## src/rtl/urna_cedula_tx.sv

```systemverilog
// Ballot transmitter for the voting urn. It sends four BCD digits, plus a confirm digit when needed,
// as Valid strobes, then closes the ballot with a Finish strobe. Every urn-facing output is a flop.
module urna_cedula_tx #(
  parameter int PULSE_CYCLES = 4,
  parameter int GAP_CYCLES   = 4,
  parameter int ACK_TIMEOUT  = 255
) (
  input  logic        Clock,
  input  logic        Reset,
  input  logic        Start,
  input  logic [15:0] Code,
  input  logic        Status,
  output logic [3:0]  Digit,
  output logic        Valid,
  output logic        Finish,
  output logic        Busy,
  output logic        Done,
  output logic        Voted,
  output logic        Timeout
);

  typedef enum logic [2:0] {
    S_IDLE         = 3'd0,
    S_SETUP        = 3'd1,
    S_STROBE       = 3'd2,
    S_WAIT_ACK     = 3'd3,
    S_CLOSE_SETUP  = 3'd4,
    S_CLOSE_STROBE = 3'd5,
    S_DONE         = 3'd6
  } state_e;

  localparam logic [7:0] GAP_LAST   = 8'(GAP_CYCLES - 1);
  localparam logic [7:0] PULSE_LAST = 8'(PULSE_CYCLES - 1);
  localparam logic [7:0] ACK_LAST   = 8'(ACK_TIMEOUT - 1);

  state_e      state_q, state_d;
  logic [15:0] code_q, code_d;
  logic [2:0]  idx_q, idx_d;
  logic [7:0]  cnt_q, cnt_d;
  logic [1:0]  sync_q, sync_d;
  logic [3:0]  digit_q, digit_d;
  logic        valid_q, valid_d;
  logic        finish_q, finish_d;
  logic        busy_q, busy_d;
  logic        done_q, done_d;
  logic        voted_q, voted_d;
  logic        timeout_q, timeout_d;
  logic        st_s;

  function automatic logic [3:0] pick_nibble(input logic [15:0] code, input logic [2:0] idx);
    case (idx)
      3'd0:    pick_nibble = code[15:12];
      3'd1:    pick_nibble = code[11:8];
      3'd2:    pick_nibble = code[7:4];
      3'd3:    pick_nibble = code[3:0];
      default: pick_nibble = 4'hF;
    endcase
  endfunction

  assign st_s = sync_q[1];

  // Next-state, ballot bookkeeping and the per-state cycle counter
  always_comb begin
    state_d   = state_q;
    code_d    = code_q;
    idx_d     = idx_q;
    voted_d   = voted_q;
    timeout_d = timeout_q;
    sync_d    = {sync_q[0], Status};
    case (state_q)
      S_IDLE: begin
        if (Start) begin
          state_d   = S_SETUP;
          code_d    = Code;
          idx_d     = 3'd0;
          voted_d   = 1'b0;
          timeout_d = 1'b0;
        end else begin
          state_d = S_IDLE;
        end
      end
      S_SETUP: begin
        // An acknowledge after any data strobe ends the ballot before the pending strobe
        if ((idx_q != 3'd0) && st_s) begin
          voted_d = 1'b1;
          state_d = S_CLOSE_SETUP;
        end else if (cnt_q == GAP_LAST) begin
          state_d = S_STROBE;
        end else begin
          state_d = S_SETUP;
        end
      end
      S_STROBE: begin
        if (cnt_q == PULSE_LAST) begin
          if (idx_q == 3'd4) begin
            state_d = S_WAIT_ACK;
          end else begin
            idx_d   = idx_q + 3'd1;
            state_d = S_SETUP;
          end
        end else begin
          state_d = S_STROBE;
        end
      end
      S_WAIT_ACK: begin
        if (st_s) begin
          voted_d = 1'b1;
          state_d = S_CLOSE_SETUP;
        end else if (cnt_q == ACK_LAST) begin
          timeout_d = 1'b1;
          state_d   = S_CLOSE_SETUP;
        end else begin
          state_d = S_WAIT_ACK;
        end
      end
      S_CLOSE_SETUP: begin
        if (cnt_q == GAP_LAST) begin
          state_d = S_CLOSE_STROBE;
        end else begin
          state_d = S_CLOSE_SETUP;
        end
      end
      S_CLOSE_STROBE: begin
        if (cnt_q == PULSE_LAST) begin
          state_d = S_DONE;
        end else begin
          state_d = S_CLOSE_STROBE;
        end
      end
      S_DONE:  state_d = S_IDLE;
      default: state_d = S_IDLE;
    endcase
    if ((state_d != state_q) || (state_q == S_IDLE)) begin
      cnt_d = 8'd0;
    end else begin
      cnt_d = cnt_q + 8'd1;
    end
  end

  // Urn-facing outputs decoded from the current state, then registered so they change only on edges
  always_comb begin
    digit_d  = 4'h0;
    valid_d  = 1'b0;
    finish_d = 1'b0;
    busy_d   = 1'b1;
    done_d   = 1'b0;
    case (state_q)
      S_IDLE:         busy_d = 1'b0;
      S_SETUP:        digit_d = pick_nibble(code_q, idx_q);
      S_WAIT_ACK:     digit_d = pick_nibble(code_q, idx_q);
      S_STROBE: begin
        digit_d = pick_nibble(code_q, idx_q);
        valid_d = 1'b1;
      end
      S_CLOSE_SETUP:  finish_d = 1'b1;
      S_CLOSE_STROBE: begin
        finish_d = 1'b1;
        valid_d  = 1'b1;
      end
      S_DONE:         done_d = 1'b1;
      default:        busy_d = 1'b0;
    endcase
  end

  // State, synchronizer and output registers
  always_ff @(posedge Clock or negedge Reset) begin
    if (!Reset) begin
      state_q   <= S_IDLE;
      code_q    <= 16'h0000;
      idx_q     <= 3'd0;
      cnt_q     <= 8'd0;
      sync_q    <= 2'b00;
      digit_q   <= 4'h0;
      valid_q   <= 1'b0;
      finish_q  <= 1'b0;
      busy_q    <= 1'b0;
      done_q    <= 1'b0;
      voted_q   <= 1'b0;
      timeout_q <= 1'b0;
    end else begin
      state_q   <= state_d;
      code_q    <= code_d;
      idx_q     <= idx_d;
      cnt_q     <= cnt_d;
      sync_q    <= sync_d;
      digit_q   <= digit_d;
      valid_q   <= valid_d;
      finish_q  <= finish_d;
      busy_q    <= busy_d;
      done_q    <= done_d;
      voted_q   <= voted_d;
      timeout_q <= timeout_d;
    end
  end

  assign Digit   = digit_q;
  assign Valid   = valid_q;
  assign Finish  = finish_q;
  assign Busy    = busy_q;
  assign Done    = done_q;
  assign Voted   = voted_q;
  assign Timeout = timeout_q;

endmodule

```

## config.mk

```make
export PLATFORM = ihp-sg13g2
export DESIGN_NAME = urna_cedula_tx
export DESIGN_NICKNAME = d
export VERILOG_FILES = /design/src/rtl/urna_cedula_tx.sv
export SDC_FILE = /design/constraint.sdc
export NUM_CORES = 1
export LEC_CHECK = 0
export BUFFER_PORTS_ARGS = -buffer_cell sg13g2_buf_4
export CAP_MARGIN = 30
export CORE_AREA = 30 30 111 114
export CTS_BUF_LIST = sg13g2_buf_8
export DETAILED_ROUTE_END_ITERATION = 10
export DIE_AREA = 0 0 141 144
export PLACE_DENSITY = 0.83
export SYNTH_ARGS = -nofsm -noshare
export SYNTH_HDL_FRONTEND = slang
export SYNTH_SLANG_ARGS = --single-unit
```

## constraint.sdc

```tcl
create_clock -name Clock -period 2.7 [get_ports Clock]
set_input_delay 0.135 -clock Clock [delete_from_list [all_inputs] [get_ports Clock]]
set_output_delay 0.135 -clock Clock [all_outputs]
set_load 0.05 [all_outputs]
```

==> results of run 1 <==
## per-layer routing
metal	part of all wire (%)	vias up	wire length, um
Metal1	-	785	-
Metal2	52	734	3550
Metal3	44	57	2970
Metal4	4.0	0	275
Metal5	0	-	0
## power by group through the flow
stage	Combinational, mW	Sequential [mW]	Clock, mW
detailed placement	0.664	1.24	0
CTS	0.672	1.23	0.424
finish	0.675	1.23	0.416
global route	0.728	1.25	0.446
floorplan	0.476	1.28	0
global placement	0.638	1.23	0
## registers in the layout, indices dropped and copies added (netlist names)
signal / cells
Busy: 1
Digit: 4
Done: 1
Finish: 1
Timeout: 1
Valid: 1
Voted: 1
cnt_q: 8
code_q: 16
idx_q: 3
state_q: 3
sync_q: 2
## layout by cell type (no fill, tap or decap)
master	count
a21o_1	1
a21oi_1	7
a21oi_2	1
a221oi_1	10
and2_1	4
and3_2	1
and4_1	2
buf_1	17
buf_4	29
buf_8	9
dfrbpq_1	42
inv_1	10
mux2_1	24
mux4_1	1
nand2_1	3
nand2b_1	1
nand2b_2	1
nand3_1	5
nand3b_1	1
nand4_1	8
nor2_1	16
nor2b_1	5
nor3_1	7
nor3_2	2
nor4_1	2
nor4_2	1
o21ai_1	5
or2_1	3
or3_1	2
or4_1	1
xnor2_1	1
xor2_1	6
## kinds of logic after synthesis
| family | Yosys count | synth area share (%) |
|---|---|---|
| simple gates | 65 | 16.9 |
| flops | 42 | 54.7 |
| mux | 25 | 12.6 |
| compound gates | 24 | 7.48 |
| buf+inv | 18 | 5.55 |
| xor+xnor | 7 | 2.70 |
## area by class of cell
| class | count | area share (%) |
|---|---|---|
| Timing Repair Buffer | 46 | 12.5 |
| Clock buffer | 9 | 4.87 |
| Clock inverter | 6 | 0.749 |
| Sequential cell | 42 | 47.2 |
| Multi-Input combinational cell | 121 | 34.2 |
| Inverter | 4 | 0.499 |
## through the flow
| step | setup WS (ns) | utilization, % |
|---|---|---|
| 6_report | 1.22 | 65.0 |
| 5_1_grt | 1.09 | 65.0 |
| 4_1_cts | 1.24 | 65.0 |
| 3_5_place_dp | 1.26 | 61.4 |
| 3_3_place_gp | 1.37 | 61.4 |
| 2_1_floorplan | 1.70 | - |
## final timing paths
path                           start         to  slack [ns]  cells after the start
max reg2reg                 cnt_q[5]   cnt_q[0]        1.22                      4
min in group asynchronous      Reset  code_q[9]        0.16                      1
max                         cnt_q[5]   cnt_q[0]        1.22                      4
max in group asynchronous      Reset   cnt_q[1]        2.01                      3
min reg2reg                sync_q[0]  sync_q[1]        0.19                      0
min                           Status  sync_q[0]        0.05                      1
==> out/qor.csv, run 1 <==
stage,metric,value,unit
detailed_routing,drc,0,
power,clock_power_share,17.9,%
clock_network,clockRootBuffer,buf_8,
final_layout,drive_above_1_share,19.3,%
logic_synthesis,yosysTopAreaCellShare,54.7,%
grt,grt_use_total,4.70,%
power,power_density,533,nW/um^2
run,maxCapViolCount,0,
sta,worst_hold_slack,0.0508,ns
power,finalPower,2.32,mW
worst_setup_path,critical_path.top_delay_family,compound AO/OA/AOI/OAI gates,
clock_network,cts_tree,built,
place,placed_cells_incl_taps,213,
clock_network,cts-hold-fix-buffers,0,
grt,grt_pass1_wl,10.8,mm
logic_synthesis,yosys_warnings,1,
worst_setup_path,arrival,1.50,ns
logic_synthesis,yosys_most_used_dff,dfrbpq_1,
worst_setup_path,slowest_delay,0.43,ns
worst_setup_path,worstSetupStartpointType,register,
floorplanning,ios,30,
detailed_routing,drtPass1Iterations,4,
logic_synthesis,synth.area.top_cells,"dfrbpq_1, mux2_1, a221oi_1",
grt,use_metal4,0.0435,%
sta,drv_fanout,0,
sta,tightestPinTransition,0.461,ns
detailed_routing,wl_per_cell,29.8,um
clock_network,cts_resized,0,
logic_synthesis,yosysTopAreaCell,dfrbpq_1,
sta,hold_viol,0,
power,power_leakage,181,nW
worst_setup_path,end_kind,register,
clock_network,clock-sinks,42,
logic_synthesis,synth_cells,181,
clock_network,htreeDepth,3,
power,p_sw,0.629,mW
place,portBuffers,29,
grt,antenna_found_initial,0,
sta,fin_crit_sh,55.0,%
detailed_routing,routed_wirelength,6.79,mm
final_layout,layout.nets,244,
grt,top_usage_layer,Metal2,
logic_synthesis,synth-seq-cells,42,
logic_synthesis,ys_types,33,
place,dp.final_hpwl,5.19,mm
power,comb_power_share,29.0,%
logic_synthesis,yosysSeqAreaShare,54.7,%
logic_synthesis,synthesis.nets,201,
worst_setup_path,cp.required,2.71,ns
place,dpl-instance-area,4120,sq um
clock_network,cts_setup_buffers,0,
worst_setup_path,path_class,register to register,
final_layout,nFillCells,298,
worst_setup_path,cp_cell_sequence,"nor4_2, nand4_1, o21ai_1, a221oi_1",
power,pwr-share-seq,53.1,%
floorplanning,tapCellCount,0,
clock_network,cts_buffers,9,
clock_network,cts.path.max_buffers,2,
sta,max_freq,674,MHz
status,status,finished clean,
final_layout,final_cells,228,
logic_synthesis,synthTopCellsByCount,"dfrbpq_1, mux2_1, nor2_1",
logic_synthesis,syn_area_per_cell,20.8,sq um
sta,drv_slew,0,
final_layout,fin_area,4360,sq um
floorplanning,die_y,144,um
power,sw_frac_of_total,27.1,%
detailed_routing,ant_nets,0,
grt,grt_max_degree,9,
sta,tns,0,ns
final_layout,antenna_cells,0,
sta,finalSetupViolCount,0,
logic_synthesis,synth.most_common_cell,dfrbpq_1,
clock_network,clk_pin_slew,0.03,ns
clock_network,worstSkewPairLatency,0.17,ns
final_layout,layout.area.seq,2060,sq um
worst_setup_path,crit_buf_inv,0,
logic_synthesis,synth_area,3760,sq um
sta,finClkSkew,0.00219,ns
floorplanning,die-area,20300,sq um
grt,use_metal2,12.0,%
floorplanning,rows,22,
worst_hold_path,hp-class,primary input to register,
sta,rsz0062_at_grt,false,
detailed_routing,routed_via_density,6.91,
power,p_int,1.69,mW
detailed_routing,dr.first_iter.drc_count,159,
final_layout,multi_input_area,1490,sq um
sta,slew_headroom,81.6,%
worst_setup_path,crit_fanout,8,
power,ir_drop,3710,uV
sta,finalCriticalPeriod,1.48,ns
floorplanning,core,6710,sq um
grt,metal3_usage,7.19,%
floorplanning,start_util,56.1,%
floorplanning,die_w,141,um
detailed_routing,route.vias.total,1576,
grt,overflow,0,
final_layout,area_growth_syn_to_layout,16.0,%
place,gp_congestion,0.494,
grt,grt_pass1_vias,1603,
worst_setup_path,crit_path_top_delay_cell,o21ai_1,
No activity file was read; power rests on OpenSTA's default activity.
==> run 2, diff against run 1 <==
CORE_AREA = 30 30 116 119   (was 30 30 111 114)
DIE_AREA = 0 0 146 149   (was 0 0 141 144)
PLACE_DENSITY = 0.77   (was 0.83)
clock period = 1.3 ns   (was 2.7 ns; I/O delays follow)
==> run 2 against run 1 <==
  * Clock skew about the same
  * Die area up 7.1%
  * Power up 110%
  * Hold slack better by 0.033 ns
  * Sequential power up 110%
  * Critical endpoint is now cnt_q[1]
==> out/qor.csv, run 2 (synthesis results as in run 1) <==
stage,metric,value,unit,change
floorplanning,die_w,146,um,was 141 um
clock_network,clk_pin_slew,0.03,ns,about the same
sta,drv_slew,0,,unchanged
final_layout,final_common_cell,dfrbpq_1,,unchanged
power,power_leakage,218,nW,was 181 nW
clock_network,cts.path.max_buffers,2,,unchanged
clock_network,cts_tree,built,,unchanged
power,p_int,3.55,mW,was 1.69 mW
final_layout,layout.nets,254,,was 244
power,clock_power_share,17.6,%,was 17.9%
worst_hold_path,hp-class,primary input to register,,unchanged
clock_network,clockRootBuffer,buf_8,,unchanged
final_layout,antenna_cells,0,,unchanged
worst_setup_path,crit_fanout,8,,unchanged
worst_hold_path,hold_start,Code[4],,was Status
worst_hold_path,holdPathStages,2,,was 1
worst_setup_path,worst_r2r_endpoint,cnt_q[1],,was cnt_q[0]
clock_network,cts_buffers,9,,unchanged
final_layout,largest_reg_flops,16,,unchanged
sta,max_freq,812,MHz,was 674 MHz
detailed_routing,route.vias.total,1524,,was 1576
sta,rsz0062_at_grt,false,,unchanged
power,sw_frac_of_total,26.4,%,was 27.1%
sta,fin_ws,0.0683,ns,was 1.22 ns
power,p_sw,1.28,mW,was 0.629 mW
detailed_routing,drc,0,,unchanged
grt,overflow,0,,unchanged
worst_setup_path,r2r_setup_slack,0.07,ns,was 1.22 ns
sta,drv_fanout,0,,unchanged
status,status,finished clean,,unchanged
clock_network,htreeDepth,3,,unchanged
floorplanning,tapCellCount,0,,unchanged
worst_setup_path,end_kind,register,,unchanged
worst_setup_path,worstSetupStartpointType,register,,unchanged
run,maxCapViolCount,0,,unchanged
power,power_density,1090,nW/um^2,was 533 nW/um^2
grt,antenna_found_initial,0,,unchanged
sta,hold_viol,0,,unchanged
worst_hold_path,whs_endpoint,code_q[4],,was sync_q[0]
power,comb_power_share,29.1,%,was 29.0%
sta,slew_headroom,89.2,%,was 81.6%
clock_network,worstSkewPairLatency,0.17,ns,about the same
clock_network,clock-sinks,42,,unchanged
sta,tightestPinTransition,0.272,ns,was 0.461 ns
place,dp.final_hpwl,4.96,mm,was 5.19 mm
floorplanning,die-area,21800,sq um,was 20300 sq um
final_layout,layout_common_cells,"dfrbpq_1, buf_4, mux2_1, buf_1, nor2_1",,"was dfrbpq_1, buf_4, mux2_1"
place,gp_congestion,0.504,,was 0.494
worst_setup_path,timing.rr.start,state_q[1],,was cnt_q[5]
worst_setup_path,r2r_cells,6,,was 4
grt,grt_max_degree,9,,unchanged
sta,finalCriticalPeriod,1.23,ns,was 1.48 ns
sta,tns,0,ns,unchanged
floorplanning,die_y,149,um,was 144 um
place,portBuffers,29,,unchanged
detailed_routing,wl_per_cell,27.2,um,was 29.8 um
worst_setup_path,path_class,register to register,,unchanged
worst_setup_path,arrival,1.24,ns,was 1.50 ns
sta,finClkSkew,0.00184,ns,was 0.00219 ns
floorplanning,core,7430,sq um,was 6710 sq um
final_layout,drive_above_1_share,19.3,%,about the same
detailed_routing,drtPass1Iterations,4,,unchanged
grt,grt_pass1_vias,1569,,was 1603
worst_setup_path,cp.required,1.31,ns,was 2.71 ns
power,pwr-share-seq,53.3,%,was 53.1%
detailed_routing,dr.first_iter.drc_count,94,,was 159
power,ir_drop,7580,uV,was 3710 uV
sta,fin_crit_sh,94.7,%,was 55.0%
place,pre_cts_ws,0.118,ns,was 1.26 ns
grt,grt_pass1_wl,9.99,mm,was 10.8 mm
final_layout,largest-register,code_q,,unchanged
final_layout,area_growth_syn_to_layout,18.3,%,was 16.0%
floorplanning,ios,30,,unchanged
floorplanning,start_util,50.6,%,was 56.1%
detailed_routing,routed_via_density,6.40,,was 6.91
detailed_routing,ant_nets,0,,unchanged
grt,grt_use_total,4.21,%,was 4.70%
detailed_routing,routed_wirelength,6.47,mm,was 6.79 mm
sta,finalSetupViolCount,0,,unchanged
floorplanning,rows,23,,was 22
[run 2: routing by layer]
layer / global-route usage [%] / vias to the layer above / wire (um)
Metal1: - / 801 / -
Metal2: 10.2 / 678 / 3310
Metal4: 0.0211 / 0 / 226
Metal5: 0 / - / 0
Metal3: 7.00 / 45 / 2940
[run 2: power groups by stage]
| stage | Sequential [mW] | Combinational, mW | Clock (mW) |
|---|---|---|---|
| floorplan | 2.66 | 0.989 | 0 |
| global placement | 2.58 | 1.38 | 0 |
| detailed placement | 2.60 | 1.39 | 0 |
| CTS | 2.58 | 1.41 | 0.864 |
| global route | 2.62 | 1.52 | 0.909 |
| finish | 2.58 | 1.41 | 0.848 |
[run 2: critical path: stages, from the launching register on]
cell and delay [ns]:
dfrbpq_1 0.23, buf_2 0.14, nand2b_2 0.09, nor3_2 0.12, a221oi_1 0.11, buf_1 0.18
a221oi_1 0.21
[run 2: through the flow]
step                hold slack, ns  utilization (%)  total power, mW  std cells  instance area [sq um]
floorplan                   0.0972                -             3.65        181                   3760
global placement             0.158             56.4             3.96        222                   4190
detailed placement           0.158             56.4             3.99        222                   4190
CTS                         0.0753             59.9             4.86        238                   4450
global route                0.0678             59.9             5.05        238                   4450
finish                      0.0843             59.9             4.83        238                   4450
[run 2: worst max path at each step]
stage | startpoint | end | slack, ns | cells past startpoint
final | state_q[1] | cnt_q[1] | 0.07 | 6
after global routing | state_q[1] | cnt_q[1] | 0.0006 | 6
after CTS | state_q[1] | cnt_q[1] | 0.08 | 6
after detailed placement | cnt_q[3] | cnt_q[1] | 0.12 | 5
after global placement | cnt_q[2] | cnt_q[4] | 0.15 | 5
after floorplan | cnt_q[2] | cnt_q[0] | 0.30 | 5
[run 2: what timing repair did]
item	4_1_cts	5_1_grt
setup buffers	0	0
hold endpoints to repair	1	0
resized for setup	0	0
hold buffers	1	0
[run 2: area by class of cell]
| type | instances | area [sq um] |
|---|---|---|
| clock inverters | 6 | 32.7 |
| clock buffers | 9 | 212 |
| repair buffers | 56 | 630 |
| flip-flops and latches | 42 | 2060 |
| inverters | 4 | 21.8 |
| multi-input cells | 121 | 1490 |
| fillers | 364 | 2980 |
==> run 3, diff against run 2 <==
RECOVER_POWER = 50   (was unset)
==> run 3 against run 2 <==
  * Non-clock buffer count stayed put
  * Design area down 1.5%
  * Routed wire length rose by 0.17%
  * Via count up 0.33%
  * Critical path depth did not move
  * Die area is the same
  * Core utilization shrank 0.90 points
  * Sequential power about the same
  * Sequential share of layout area rose by 0.71 points
  * Combinational power down 4%
  * Clock skew is essentially flat
  * Sequential cell count is the same
  * Largest cell class unchanged
==> out/qor.csv, run 3 (synthesis results as in run 1) <==
stage,metric,value,unit,change
place,gp_congestion,0.504,,unchanged
worst_setup_path,cp.required,1.31,ns,about the same
clock_network,htreeDepth,3,,unchanged
worst_setup_path,end_kind,register,,unchanged
sta,rsz0062_at_grt,false,,unchanged
final_layout,antenna_cells,0,,unchanged
detailed_routing,routed_wirelength,6.48,mm,was 6.47 mm
worst_hold_path,hp-class,primary input to register,,unchanged
grt,grt_use_total,4.21,%,unchanged
grt,metal3_usage,7.00,%,unchanged
floorplanning,die_w,146,um,unchanged
floorplanning,die_y,149,um,unchanged
place,dp.final_hpwl,4.96,mm,unchanged
worst_setup_path,arrival,1.24,ns,about the same
clock_network,clk_pin_slew,0.03,ns,about the same
sta,tns,0,ns,unchanged
status,status,finished clean,,unchanged
sta,fin_crit_sh,94.9,%,was 94.7%
place,portBuffers,29,,unchanged
run,maxCapViolCount,0,,unchanged
grt,use_metal4,0.0211,%,unchanged
worst_setup_path,slowest_delay,0.23,ns,about the same
worst_setup_path,r2r_cells,6,,unchanged
grt,grt_pass1_vias,1569,,unchanged
detailed_routing,drc,0,,unchanged
floorplanning,rows,23,,unchanged
worst_setup_path,crit_fanout,8,,unchanged
final_layout,multi_input_area,1490,sq um,unchanged
detailed_routing,dr.first_iter.drc_count,99,,was 94
clock_network,cts_tree,built,,unchanged
power,power_density,1090,nW/um^2,about the same
worst_setup_path,crit_top_cell,a221oi_1,,unchanged
grt,overflow,0,,unchanged
sta,max_freq,811,MHz,was 812 MHz
sta,slew_headroom,89.1,%,was 89.2%
final_layout,final_common_cell,dfrbpq_1,,unchanged
final_layout,area_growth_syn_to_layout,16.5,%,was 18.3%
worst_setup_path,path_class,register to register,,unchanged
clock_network,clockRootBuffer,buf_8,,unchanged
place,placed_cells_incl_taps,222,,unchanged
worst_hold_path,hold_start,Code[4],,unchanged
final_layout,final_cells,238,,unchanged
final_layout,layout.nets,254,,unchanged
clock_network,cts_resized,0,,unchanged
final_layout,largest_reg_flops,16,,unchanged
sta,drv_slew,0,,unchanged
final_layout,layout.area.seq,2060,sq um,unchanged
final_layout,largest-register,code_q,,unchanged
grt,antenna_found_initial,0,,unchanged
detailed_routing,ant_nets,0,,unchanged
sta,finalSetupViolCount,0,,unchanged
worst_hold_path,holdPathStages,2,,unchanged
sta,finClkSkew,0.00176,ns,was 0.00184 ns
final_layout,nFillCells,370,,was 364
sta,hold_viol,0,,unchanged
grt,top_usage_layer,Metal2,,unchanged
sta,tightestPinTransition,0.274,ns,was 0.272 ns
final_layout,layout_common_cells,"dfrbpq_1, buf_1, mux2_1",,"was dfrbpq_1, buf_4, mux2_1, buf_1, nor2_1"
clock_network,cts_buffers,9,,unchanged
sta,drv_fanout,0,,unchanged
sta,finalCriticalPeriod,1.23,ns,about the same
floorplanning,ios,30,,unchanged
grt,use_metal2,10.2,%,unchanged
grt,grt_max_degree,9,,unchanged
worst_hold_path,whs_endpoint,code_q[4],,unchanged
detailed_routing,routed_via_density,6.42,,was 6.40
floorplanning,tapCellCount,0,,unchanged
worst_setup_path,r2r_setup_slack,0.07,ns,about the same
worst_setup_path,worstSetupStartpointType,register,,unchanged
detailed_routing,wl_per_cell,27.2,um,about the same
worst_setup_path,critical_path.top_delay_family,buffers and inverters,,unchanged
worst_setup_path,crit_buf_inv,2,,unchanged
grt,grt_pass1_wl,9.99,mm,unchanged
clock_network,worstSkewPairLatency,0.17,ns,about the same
detailed_routing,drtPass1Iterations,4,,unchanged
floorplanning,die-area,21800,sq um,unchanged
worst_setup_path,timing.rr.start,state_q[1],,unchanged
clock_network,cts.path.max_buffers,2,,unchanged
worst_setup_path,cp_cell_sequence,"buf_2, nand2b_2, nor3_2, a221oi_1, buf_1, a221oi_1",,unchanged
floorplanning,core,7430,sq um,unchanged
final_layout,drive_above_1_share,14.7,%,was 19.3%
power,ir_drop,7570,uV,was 7580 uV
floorplanning,start_util,50.6,%,unchanged
clock_network,clock-sinks,42,,unchanged
worst_setup_path,worst_r2r_endpoint,cnt_q[1],,unchanged
detailed_routing,route.vias.total,1529,,was 1524
power,power_leakage,220,nW,was 218 nW
worst_setup_path,crit_path_top_delay_cell,dfrbpq_1,,unchanged
==> run 3: cell count changes in the layout (fill, tap and decap cells not counted) <==
cell	delta
buf_1	+10
buf_2	-1
buf_4	-10
dlygate4sd2_1	+1
==> run 3: cell type report <==
type,count,area share [%]
clock buffer,9,4.85
timing repair buffer,56,12.8
inverter,4,0.497
sequential,42,47.0
clock inverter,6,0.746
multi-input combinational,121,34.1
==> run 3: worst max path at each step <==
| stage | from | to | slack, ns | depth (start not counted) |
|---|---|---|---|---|
| 6_report | state_q[1] | cnt_q[1] | 0.07 | 6 |
| 5_1_grt | state_q[1] | cnt_q[1] | 0.0006 | 6 |
| 4_1_cts | state_q[1] | cnt_q[1] | 0.08 | 6 |
| 3_5_place_dp | cnt_q[3] | cnt_q[1] | 0.12 | 5 |
| 3_3_place_gp | cnt_q[2] | cnt_q[4] | 0.15 | 5 |
| 2_1_floorplan | cnt_q[2] | cnt_q[0] | 0.30 | 5 |
==> run 3: report_power, final <==
group	switching [mW]	internal (mW)
logic	0.759	0.594
clock network	0.327	0.522
registers	0.188	2.38
total	1.27	3.50
==> run 3: layer usage <==
layer	routed length, um	up-vias
Metal3	2940	43
Metal5	0	-
Metal1	-	802
Metal2	3330	684
Metal4	208	0
==> run 3: worst reg2reg max path, stage delays in order, from the launching register on <==
cell      delay [ns]
dfrbpq_1        0.23
buf_2           0.14
nand2b_2        0.09
nor3_2          0.12
a221oi_1        0.11
buf_1           0.18
a221oi_1        0.21
==> run 3: stage by stage <==
stage | power [mW] | hold WS (ns) | setup WS [ns] | area (sq um) | util (%)
floorplan | 3.65 | 0.0972 | 0.302 | 3760 | -
global placement | 3.96 | 0.158 | 0.146 | 4190 | 56.4
detailed placement | 3.99 | 0.158 | 0.118 | 4190 | 56.4
CTS | 4.86 | 0.0753 | 0.0759 | 4450 | 59.9
global route | 4.98 | 0.0678 | 0.000607 | 4380 | 59.0
finish | 4.77 | 0.0842 | 0.0668 | 4380 | 59.0
==> run 3: what timing repair did <==
action | 4_1_cts | 5_1_grt
setup buffers | 0 | 0
hold buffers | 1 | 0
endpoints found under the hold margin | 1 | 0
